<file path="config.mk">
export PLATFORM = ihp-sg13g2
export DESIGN_NAME = ex_muldiv_unit
export DESIGN_NICKNAME = d
export VERILOG_FILES = /design/src/rtl/ex_muldiv_unit.sv
export SDC_FILE = /design/constraint.sdc
export NUM_CORES = 1
export LEC_CHECK = 0
export BUFFER_PORTS_ARGS = -buffer_cell sg13g2_buf_2
export CAP_MARGIN = 20
export CORE_UTILIZATION = 50
export CTS_CLUSTER_SIZE = 7
export DETAILED_ROUTE_END_ITERATION = 12
export PLACE_DENSITY_LB_ADDON = 0.08
export SETUP_SLACK_MARGIN = 0.02
export SYNTH_ARGS = -nofsm -noshare
export SYNTH_HDL_FRONTEND = slang
export SYNTH_SLANG_ARGS = --single-unit
</file>
<file path="constraint.sdc">
create_clock -name clk -period 6.78 [get_ports clk]
set_input_delay 1.356 -clock clk [delete_from_list [all_inputs] [get_ports clk]]
set_output_delay 1.356 -clock clk [all_outputs]
set_load 0.03 [all_outputs]
</file>
<file path="src/rtl/ex_muldiv_unit.sv">
// ex_muldiv_unit: multi-cycle RV-M execute unit (MUL/MULH/MULHSU/MULHU/DIV/DIVU/REM/REMU).
// Works on operand magnitudes and applies the sign in FIN. Multiply is shift-add and divide
// is restoring radix-2, one step per clock. Divide-by-zero and signed overflow bypass CALC.
// Optional macro EX_MULDIV_FAST_MUL_EN: multiplies form the full product in one cycle and
// bypass CALC. Divide is unaffected.
module ex_muldiv_unit #(
    parameter int XLEN  = 32,
    parameter int TAG_W = 5,
    parameter int CNT_W = 6
) (
    input  logic             clk,
    input  logic             reset_n,
    input  logic             start_i,
    input  logic [2:0]       op_i,
    input  logic [XLEN-1:0]  a_i,
    input  logic [XLEN-1:0]  b_i,
    input  logic [TAG_W-1:0] rd_i,
    input  logic             flush_i,
    output logic             stall_o,
    output logic             done_o,
    output logic [XLEN-1:0]  result_o,
    output logic [TAG_W-1:0] rd_o
);

    typedef enum logic [1:0] {
        S_IDLE = 2'd0,
        S_CALC = 2'd1,
        S_FIN  = 2'd2
    } state_t;

    localparam logic [CNT_W-1:0] CNT_INIT = CNT_W'(XLEN);
    localparam logic [XLEN-1:0]  MOST_NEG = {1'b1, {(XLEN-1){1'b0}}};

    state_t             state_q;
    logic [2:0]         op_q;
    logic [TAG_W-1:0]   rd_q;
    logic [CNT_W-1:0]   cnt_q;
    logic               neg_q;
    logic               spec_q;
    logic [XLEN-1:0]    spec_res_q;
    logic [XLEN-1:0]    opnd_q;      // multiplicand (mul) or divisor (div) magnitude
    logic [2*XLEN-1:0]  prod_q;      // low half starts as multiplier, fills with product
    logic [XLEN-1:0]    quo_q;       // starts as dividend magnitude, shifts in quotient bits
    logic [XLEN:0]      rem_q;

    // operand decode
    logic               a_signed, b_signed, a_neg, b_neg;
    logic [XLEN-1:0]    a_mag, b_mag;
    logic               neg_res, div0, ovf;
    logic [XLEN-1:0]    spec_val;

    // iteration step
    logic [XLEN:0]      mul_sum;
    logic [2*XLEN-1:0]  prod_d;
    logic [XLEN+1:0]    div_shift, div_diff;
    logic               div_ge;
    logic [XLEN:0]      rem_d;
    logic [XLEN-1:0]    quo_d;
    logic [CNT_W-1:0]   cnt_d;

    // final correction
    logic [2*XLEN-1:0]  prod_fix;
    logic [XLEN-1:0]    quo_fix, rem_fix, fin_res;

`ifdef EX_MULDIV_FAST_MUL_EN
    logic [2*XLEN-1:0]  prod_fast;
`endif

    // Decode signedness, magnitudes, result sign and the special divide cases.
    always_comb begin
        a_signed = 1'b0;
        b_signed = 1'b0;
        unique case (op_i)
            3'b001:  begin a_signed = 1'b1; b_signed = 1'b1; end  // MULH
            3'b010:  a_signed = 1'b1;                             // MULHSU
            3'b100:  begin a_signed = 1'b1; b_signed = 1'b1; end  // DIV
            3'b110:  begin a_signed = 1'b1; b_signed = 1'b1; end  // REM
            default: ;
        endcase
        a_neg   = a_signed & a_i[XLEN-1];
        b_neg   = b_signed & b_i[XLEN-1];
        a_mag   = a_neg ? ('0 - a_i) : a_i;
        b_mag   = b_neg ? ('0 - b_i) : b_i;
        // A remainder follows the dividend; products and quotients follow the sign product.
        neg_res = (op_i[2] & op_i[1]) ? a_neg : (a_neg ^ b_neg);
        div0    = op_i[2] & (b_i == '0);
        ovf     = op_i[2] & ~op_i[0] & (a_i == MOST_NEG) & (b_i == '1);
        spec_val = '0;
        if (div0)
            spec_val = op_i[1] ? a_i : '1;
        else if (ovf)
            spec_val = op_i[1] ? '0 : a_i;
    end

`ifdef EX_MULDIV_FAST_MUL_EN
    // Single-cycle full-width magnitude product.
    always_comb begin
        prod_fast = {{XLEN{1'b0}}, a_mag} * {{XLEN{1'b0}}, b_mag};
    end
`endif

    // One shift-add multiply step and one restoring divide step.
    always_comb begin
        mul_sum   = {1'b0, prod_q[2*XLEN-1:XLEN]} + {1'b0, opnd_q};
        prod_d    = prod_q[0] ? {mul_sum, prod_q[XLEN-1:1]} : {1'b0, prod_q[2*XLEN-1:1]};
        div_shift = {rem_q, quo_q[XLEN-1]};
        div_diff  = div_shift - {2'b00, opnd_q};
        div_ge    = ~div_diff[XLEN+1];
        rem_d     = div_ge ? div_diff[XLEN:0] : div_shift[XLEN:0];
        quo_d     = {quo_q[XLEN-2:0], div_ge};
        cnt_d     = cnt_q - 1'b1;
    end

    // Sign correction and half / quotient / remainder selection for FIN.
    always_comb begin
        prod_fix = neg_q ? ('0 - prod_q) : prod_q;
        quo_fix  = neg_q ? ('0 - quo_q) : quo_q;
        rem_fix  = neg_q ? ('0 - rem_q[XLEN-1:0]) : rem_q[XLEN-1:0];
        if (spec_q)
            fin_res = spec_res_q;
        else if (op_q[2])
            fin_res = op_q[1] ? rem_fix : quo_fix;
        else if (op_q[1:0] == 2'b00)
            fin_res = prod_fix[XLEN-1:0];
        else
            fin_res = prod_fix[2*XLEN-1:XLEN];
    end

    // Stall whenever busy, or when a start is about to be accepted.
    always_comb begin
        stall_o = (start_i & ~flush_i & (state_q == S_IDLE)) | (state_q != S_IDLE);
    end

    // Control FSM with datapath registers and registered outputs.
    always_ff @(posedge clk or negedge reset_n) begin
        if (!reset_n) begin
            state_q    <= S_IDLE;
            op_q       <= '0;
            rd_q       <= '0;
            cnt_q      <= '0;
            neg_q      <= 1'b0;
            spec_q     <= 1'b0;
            spec_res_q <= '0;
            opnd_q     <= '0;
            prod_q     <= '0;
            quo_q      <= '0;
            rem_q      <= '0;
            done_o     <= 1'b0;
            result_o   <= '0;
            rd_o       <= '0;
        end else begin
            done_o <= 1'b0;
            unique case (state_q)
                S_IDLE: begin
                    if (start_i && !flush_i) begin
                        op_q       <= op_i;
                        rd_q       <= rd_i;
                        neg_q      <= neg_res;
                        spec_q     <= div0 | ovf;
                        spec_res_q <= spec_val;
                        opnd_q     <= op_i[2] ? b_mag : a_mag;
                        prod_q     <= {{XLEN{1'b0}}, b_mag};
                        quo_q      <= a_mag;
                        rem_q      <= '0;
                        cnt_q      <= CNT_INIT;
                        if (div0 || ovf)
                            state_q <= S_FIN;
`ifdef EX_MULDIV_FAST_MUL_EN
                        else if (!op_i[2]) begin
                            prod_q  <= prod_fast;
                            state_q <= S_FIN;
                        end
`endif
                        else
                            state_q <= S_CALC;
                    end
                end
                S_CALC: begin
                    if (flush_i) begin
                        state_q <= S_IDLE;
                    end else begin
                        if (op_q[2]) begin
                            quo_q <= quo_d;
                            rem_q <= rem_d;
                        end else begin
                            prod_q <= prod_d;
                        end
                        cnt_q <= cnt_d;
                        if (cnt_d == '0)
                            state_q <= S_FIN;
                    end
                end
                S_FIN: begin
                    state_q <= S_IDLE;
                    if (!flush_i) begin
                        result_o <= fin_res;
                        rd_o     <= rd_q;
                        done_o   <= 1'b1;
                    end
                end
                default: state_q <= S_IDLE;
            endcase
        end
    end

endmodule

</file>
==> flow_summary.ini, run 1 <==
[route]
drc = 0
drtAntennaViolNets = 0
drtIter0Drc = 1321
dr_wl_metal3_mm = 44.17
route.layer.metal2.wl_mm = 41.84
vias_per_cell = 6.697
first_pass_iters = 4
vias = 18550
routed-wl-metal4_mm = 3.943
wl_mm = 90.04
wl_per_cell_um = 32.51

[clocking]
cts_tree = done
path_clk_slew_ps = 20
post_cts_resized = 0
postCtsHoldBufs = 0
htree_num_levels = 3
cts_sinks = 249
cts_buffers = 45
cts_max_path_buffers = 3
clk_latency_ps = 320
cts_setup_buffers = 0
cts_root_buf = buf_8

[sta]
tightestPinTransition_ps = 550.5
skew_ps = 10.47
drv_fanout = 0
min_period_ps = 4342
rsz0062_at_grt = false
hold_viol = 0
post-route-period-util_pct = 64.03
fmax_mhz = 230.3
slew_headroom_pct = 78.05
tns_ps = 0
setup_viol = 0
final_max_slew_viol_count = 0

[critical_path]
reg2reg_to = rem_q[0]
cp_max_fo = 8
crit_family = simple AND/OR/NAND/NOR gates
slowest_delay_ps = 330
r2r_start = quo_q[31]
worstRegToRegCells = 17
worst_path_max_delay_cell = nor4_2
reg2reg_slack_ps = 2730
critPathMostFrequentCell = buf_1
crit_cells = 18
required_ps = 6980
arrival_ps = 4540
crit_chain = buf_2, or4_1, nor4_2, nand4_1, nor4_2, and4_1, and4_1, nand2b_1, nor2_1, nand2b_1, nor3_2, nand3_1, or4_1, buf_1, buf_1, buf_1, nor3_1, a21o_1
crit_end = spec_res_q[13]
worstSetupPathType = input pin to flip-flop
start_kind = input pin
setup.worst_path.start = b_i[0]
critPathCaptureType = flip-flop
crit_buf_inv = 4

[logic_synthesis]
synth-seq-cells = 249
synth_warnings = 1
synth_seq_area_share_pct = 34.06
synth_nets = 2809
syn_inst = 2733
synth_top_area_share_pct = 34.06
synth_flop_cell = dfrbpq_1
yosys-top-cells-count = 354 x o21ai_1, 338 x buf_1, 333 x nand2_1, 253 x nor2_1, 249 x dfrbpq_1
syn_avg_cell_area_um2 = 13.10
synthesis.area_um2 = 35810
ys_types = 32
synth.largest_area_cell = dfrbpq_1
synth_most_common_cell = o21ai_1
synth_area_leaders = dfrbpq_1 34%, o21ai_1 9.0%, xnor2_1 8.3%, buf_1 6.9%, nand2_1 6.7%

[placed_design]
io_buffer_count = 114
gp_congestion = 0.5524
place_area_um2 = 35790
placedCellCount = 2720
hpwl_mm = 73.67

[floorplan]
initial_core_util_pct = 50.62
fp.dieW_um = 302.6
io_pins = 115
die_height_um = 302.6
core_um2 = 70740
n_tap_cell = 0
dieArea_um2 = 91580
rows = 70

[power_and_ir_drop]
ir_drop_mv = 6.345
power_per_cell_area_nw_per_um2 = 185.3
p_leak_nw = 2240

[layout]
diodes = 0
drive_above_1_share_pct = 6.462
utilization_pct = 53.49
fin_cells = 2770
nets = 2843
area_delta_synth_final_pct = 5.659
final_area_um2 = 37840

[run_status]
status = finished clean

[grt]
grt_usage_pct = 12.55
grt_max_degree = 9
grt_pass1_vias = 18388
grt_overflow = 0
antenna_found_initial = 0
grt_pass1_wl_mm = 134.0

[run]
max-cap-violations = 0

[min_path]
hold_class = flip-flop to flip-flop
sequential cells by signal, indices dropped and copies added (netlist names), 6 cells and up:
signal and flops:
prod_q 64, rem_q 33, opnd_q 32, quo_q 32, result_o 32, spec_res_q 32
cnt_q 6
routing by layer:
layer / vias up / part of all wire (%) / GRT usage, %
Metal5: - / 0.10 / 0
Metal2: 8714 / 46 / 28.16
Metal3: 539 / 49 / 22.00
Metal4: 6 / 4.4 / 0.6326
Metal1: 9291 / - / -
placed cells by master (no fill, tap or decap), types with 29 or more instances in the layout:
cell / synthesis / layout
a21o_1: 75 / 75
a21oi_1: 150 / 150
a221oi_1: 53 / 53
buf_1: 338 / 239
buf_16: 0 / 40
buf_2: 15 / 115
dfrbpq_1: 249 / 249
inv_1: 121 / 121
mux2_1: 40 / 40
nand2_1: 333 / 333
nand2b_1: 51 / 51
nand3_1: 58 / 58
nand4_1: 29 / 29
nor2_1: 253 / 253
nor3_1: 103 / 103
o21ai_1: 354 / 354
or2_1: 35 / 35
xnor2_1: 204 / 204
xor2_1: 89 / 89
metrics by stage:
stage / setup slack (ps) / hold WS (ps) / total power [mW]
3_5_place_dp: 2213 / 281.6 / 5.498
6_report: 2438 / 298.5 / 7.010
3_3_place_gp: 2283 / 278.3 / 5.447
2_1_floorplan: 2950 / 263.3 / 4.810
4_1_cts: 2555 / 296.4 / 6.967
5_1_grt: 2259 / 305.5 / 7.383
worst register-to-register path, stage by stage (launching register included):
cell      delay [ps]
dfrbpq_1         310
nor2b_1          150
a221oi_1         180
a221oi_1         180
a221oi_1         270
or4_1            180
a21oi_1          150
a221oi_1         300
a21o_1           180
nand4_1          240
a221oi_1         310
a22oi_1          140
nor4_1           490
buf_1            280
buf_1            270
nor2_1            90
xnor2_1          110
o21ai_1           80
cell type report:
type	count	area, µm²
clock buffers	50	2050
fillers	4080	32910
repair buffers	354	2778
inverters	121	658.6
multi-input cells	1996	20150
flip-flops and latches	249	12200
cells by family after synthesis:
kind of cell	after synthesis	share of synthesized area (%)
buf+inv	488	9.662
mux	41	2.133
simple gates	1010	24.08
compound gates	652	18.18
xor+xnor	293	11.88
flops	249	34.06
power by group:
group / switching (mW) / internal (mW) / total (mW)
sequential: 0.427 / 2.60 / 3.03
combinational: 1.56 / 0.950 / 2.51
clock: 0.504 / 0.961 / 1.47
how the worst min path moves through the flow:
stage                                 to  slack [ps]            from  depth (start not counted)
after floorplan           spec_res_q[31]         260  spec_res_q[31]                          2
after CTS                   result_o[12]         300    result_o[12]                          2
after detailed placement     result_o[0]         280     result_o[0]                          2
after global placement         rem_q[30]         280       rem_q[30]                          2
final                           cnt_q[4]         300        cnt_q[4]                          2
after global routing        result_o[13]         310    result_o[13]                          2
Note: power is estimated with default switching activity, not from simulation.
==> inputs of run 2 (changes only) <==
- ABC_AREA: unset -> 1
- clock period: 6.78 -> 3.6 ns (I/O delays scaled with it)
==> run 2 against run 1 <==
  * The flow now finishes with violations (setup timing)
  * Power up 120%
  * Via count up 18%
  * Core utilization up 8.3 points
  * Critical path type unchanged
  * Largest cell class unchanged
  * Non-clock buffer count up 445
  * Area after synthesis down 2.3%
  * Final area up 12%
  * Largest power group is now combinational cells
  * Worst hold slack worse by 8.1 ps
  * Highest routed layer unchanged
  * Global-route usage up 1.1 points
==> flow_summary.ini, run 2 <==
[run_status]
status = finished, violations left
violations = setup timing

[route]
drtAntennaViolNets = 0
drc = 0
first_pass_iters = 5
routed-wl-metal4_mm = 7.956
drtIter0Drc = 1522
vias_per_cell = 6.312
top_layer_used = Metal5
wl_per_cell_um = 28.25
vias = 21859
route.layer.metal2.wl_mm = 48.21
wl_mm = 97.82
dr_wl_metal3_mm = 41.59

[logic_synthesis]
synth_warnings = 1
synth.largest_area_cell = dfrbpq_1
synth_area_leaders = dfrbpq_1 35%, o21ai_1 9.4%, nand2_1 9.4%, a21oi_1 6.1%, nand3_1 6.1%
yosys-top-cells-count = 453 x nand2_1, 364 x o21ai_1, 361 x inv_1, 249 x dfrbpq_1, 236 x a21oi_1
syn_inst = 2862
synth_most_common_cell = nand2_1
synth_top_area_share_pct = 34.88
synth_seq_area_share_pct = 34.88
synth_nets = 2938
syn_avg_cell_area_um2 = 12.22
ys_types = 38
synth_flop_cell = dfrbpq_1
synth-seq-cells = 249
synthesis.area_um2 = 34970

[sta]
fin_ws_ps = -550.9
tightestPinTransition_ps = 721.6
hold_slack_ps = 290.4
min_period_ps = 4151
hold_viol = 0
drv_fanout = 0
tns_ps = -24950
setup_viol = 69
rsz0062_at_grt = true
fmax_mhz = 240.9
post-route-period-util_pct = 115.3
final_max_slew_viol_count = 0
skew_ps = 12.40
slew_headroom_pct = 71.22

[clocking]
cts_buffers = 45
htree_num_levels = 3
path_clk_slew_ps = 20
cts_sinks = 249
clk_latency_ps = 310
cts_tree = done
cts_root_buf = buf_8
cts_max_path_buffers = 3

[layout]
area_delta_synth_final_pct = 21.56
final_area_um2 = 42510
top_regs = prod_q x64, rem_q x33
top_register = prod_q
largest_register_ffs = 64
final_cell_mix = 610 x buf_1, 386 x nand2_1, 364 x o21ai_1
drive_above_1_share_pct = 15.22
final_common_cell = buf_1
nets = 3536
diodes = 0

[power_and_ir_drop]
power_mw = 15.49
p_leak_nw = 1887
power_per_cell_area_nw_per_um2 = 364.3
ir_drop_mv = 9.168

[floorplan]
fp.dieW_um = 299.5
die_height_um = 299.5
rows = 69
dieArea_um2 = 89690
n_tap_cell = 0
core_um2 = 68860
io_pins = 115
initial_core_util_pct = 50.79

[critical_path]
cp_max_fo = 8
required_ps = 3770
worstRegToRegCells = 43
start_kind = input pin
worst_path_max_delay_cell = nand2b_2
worstSetupPathType = input pin to flip-flop
reg2reg_to = result_o[26]
reg2reg_slack_ps = -410
r2r_start = prod_q[0]
critPathMostFrequentCell = nor2_2
arrival_ps = 4320
critPathCaptureType = flip-flop
slowest_delay_ps = 150

[min_path]
hold_class = flip-flop to flip-flop
min_to = spec_res_q[7]
hp-start = spec_res_q[7]
worstHoldPathCells = 2

[placed_design]
gp_congestion = 0.5153
io_buffer_count = 114
place_area_um2 = 37160
hpwl_mm = 75.08

[grt]
antenna_found_initial = 0
grt_pass1_wl_mm = 144.5
grt_max_degree = 9
grt_usage_pct = 13.69
grt_overflow = 0
grt_pass1_vias = 20760

[run]
max-cap-violations = 0
run 2: cell count changes in the layout (fill, tap and decap cells not counted), moves of 86 or more:
cell	previous run	this run
nand3_1	58	235
xnor2_1	204	110
buf_1	239	610
nor2_1	253	117
nand2_2	0	86
inv_1	121	317
run 2: how the worst max path moves through the flow:
stage | startpoint | cells past startpoint | slack [ps] | end
after floorplan | b_i[1] | 51 | -30 | spec_res_q[17]
after global placement | b_i[1] | 53 | -1020 | spec_res_q[27]
after detailed placement | b_i[1] | 53 | -1010 | spec_res_q[27]
after CTS | b_i[2] | 57 | -410 | prod_q[13]
after global routing | b_i[1] | 54 | -820 | spec_res_q[23]
final | b_i[1] | 54 | -550 | spec_res_q[23]
run 2: kinds of logic after synthesis:
family,synth area share [%]
buffers and inverters,12.71
AO/OA/AOI/OAI,19.94
multiplexers,0.5188
XOR/XNOR,4.939
flip-flops,34.88
AND/OR/NAND/NOR,27.01
run 2: cell type report:
class	instances	area, µm²
Clock buffer	50	2050
Fill cell	3823	26340
Inverter	382	2292
Multi-Input combinational cell	1983	18910
Sequential cell	249	12210
Timing Repair Buffer	799	7045
run 2: worst max-delay path: cells and delay by family:
family,cells,cell delay [ps]
and+or+nand+nor,29,2290
AOI/OAI and AO/OA,2,110
buffers and inverters,23,1200
run 2: routing by layer:
layer	global-route usage (%)	up-vias
Metal1	-	10717
Metal2	33.44	10135
Metal3	21.39	1002
Metal4	1.127	5
Metal5	0.03459	-
run 2: timing repair:
item                       CTS  global route
pin swaps                   27           165
setup buffers              223           128
hold buffers                 0             0
setup endpoints to repair   87           131
resized for setup           64           215
run 2: stage by stage:
step                utilization, %  setup WS (ps)  cells
global placement             53.96          -1025   3149
finish                       61.74         -550.9   3463
CTS                          59.74         -411.7   3423
global route                 61.74         -824.5   3463
detailed placement           53.97          -1011   3150
floorplan                        -         -34.67   2862
run 2: report_power, final:
group / total [mW] / switching [mW] / internal [mW]
clock: 2.73 / 0.921 / 1.81
sequential: 5.65 / 0.627 / 5.02
combinational: 7.10 / 4.05 / 3.05
total: 15.5 / 5.60 / 9.89
==> inputs of run 3 (changes only) <==
- RECOVER_POWER: unset -> 50
==> run 3 against run 2 <==
  * The run still ends with setup timing unresolved
  * Clock skew is 1.3 ps higher
  * Via count is 0.11% lower
  * Final area is 0.18% lower
  * Sequential power hardly changed
  * Sequential share of layout area is 0.050 points higher
  * First-iteration DRC count is 0.26% higher
  * Combinational power hardly changed
  * Critical path depth stayed put
  * Setup slack worse by 14 ps
==> flow_summary.ini, run 3 (same netlist as run 2, synthesis figures left out) <==
[critical_path]
critPathMostFrequentCell = nor2_2
slowest_delay_ps = 150
critPathCaptureType = flip-flop
start_kind = input pin
setup.worst_path.start = b_i[1]
arrival_ps = 4340
r2r_start = prod_q[0]
worst_path_max_delay_cell = nand2b_2
required_ps = 3780
worstSetupPathType = input pin to flip-flop
cp_max_fo = 7

[sta]
slew_headroom_pct = 72.14
tns_ps = -25430
skew_ps = 13.67
fin_ws_ps = -564.4
post-route-period-util_pct = 115.7
final_max_slew_viol_count = 0
min_period_ps = 4164
drv_fanout = 0
hold_viol = 0
hold_slack_ps = 290.4
setup_viol = 71
fmax_mhz = 240.1
rsz0062_at_grt = true
tightestPinTransition_ps = 698.6

[placed_design]
gp_congestion = 0.5153
io_buffer_count = 114
hpwl_mm = 75.08
post-place-ws_ps = -1011
place_area_um2 = 37160

[floorplan]
n_tap_cell = 0
rows = 69
dieArea_um2 = 89690
die_height_um = 299.5
io_pins = 115
fp.dieW_um = 299.5
core_um2 = 68860
initial_core_util_pct = 50.79

[route]
drtIter0Drc = 1526
drtAntennaViolNets = 0
wl_mm = 97.89
vias_per_cell = 6.306
drc = 0
first_pass_iters = 4
wl_per_cell_um = 28.27
vias = 21836

[layout]
area_delta_synth_final_pct = 21.34
largest_register_ffs = 64
diodes = 0
nets = 3536
final_area_um2 = 42440
final_cell_mix = 651 x buf_1, 386 x nand2_1, 364 x o21ai_1
top_regs = prod_q x64, rem_q x33
top_register = prod_q
drive_above_1_share_pct = 14.03
final_common_cell = buf_1

[power_and_ir_drop]
p_leak_nw = 1887
ir_drop_mv = 9.169
power_per_cell_area_nw_per_um2 = 364.1

[grt]
grt_usage_pct = 13.69
grt_max_degree = 9
grt_pass1_wl_mm = 144.5
antenna_found_initial = 0
grt_overflow = 0
grt_pass1_vias = 20760

[run_status]
violations = setup timing
status = finished, violations left

[min_path]
hold_class = flip-flop to flip-flop
hp-start = spec_res_q[7]

[clocking]
htree_num_levels = 3
cts_root_buf = buf_8
clk_latency_ps = 320
postCtsHoldBufs = 0
cts_max_path_buffers = 3
cts_sinks = 249
path_clk_slew_ps = 20
cts_buffers = 45
cts_tree = done

[run]
max-cap-violations = 0
[run 3: cell types whose count changed in the layout (fill, tap and decap cells not counted)]
| cell | before | now |
|---|---|---|
| buf_1 | 610 | 651 |
| buf_2 | 146 | 105 |
[run 3: repair_timing]
item                       CTS  global route
pin swaps                   27           165
gates resized for setup     64           215
hold endpoints to repair     0             0
setup buffers              223           128
setup endpoints to repair   87           131
[run 3: area by class of cell]
class                      count  area [µm²]
clock buffer                  50        2050
fill                        3839       26420
inverter                     382        2292
multi-input combinational   1983       18910
sequential                   249       12210
timing repair buffer         799        6971
[run 3: stage by stage]
step	utilization, %	instances	power [mW]
2_1_floorplan	-	2862	9.643
3_3_place_gp	53.96	3149	11.62
3_5_place_dp	53.97	3150	11.74
4_1_cts	59.74	3423	14.78
5_1_grt	61.63	3463	16.29
6_report	61.63	3463	15.45
[run 3: report_power, final]
group | internal, mW | switching, mW | total [mW]
sequential | 5.02 | 0.622 | 5.65
combinational | 3.01 | 4.05 | 7.07
clock | 1.81 | 0.926 | 2.74
[run 3: critical path, delay by kind of cell]
kind | cells | cell delay (ps)
AOI/OAI and AO/OA | 1 | 80
buffers and inverters | 24 | 1250
and+or+nand+nor | 29 | 2290
[run 3: path summary, 6_finish.rpt]
kind | end | depth (start not counted) | slack (ps)
max | spec_res_q[28] | 54 | -560
min | spec_res_q[7] | 2 | 290
max reg2reg | result_o[26] | 43 | -400
min reg2reg | spec_res_q[7] | 2 | 290
max in group asynchronous | result_o[9] | 5 | 1900
min in group asynchronous | rd_q[2] | 2 | 830
[run 3: metal layers]
layer	track usage [%]	up-vias	wire length (µm)
Metal2	33.44	10090	48290
Metal3	21.39	1024	41580
Metal4	1.127	9	7942
Metal5	0.03459	-	81
Metal1	-	10713	-
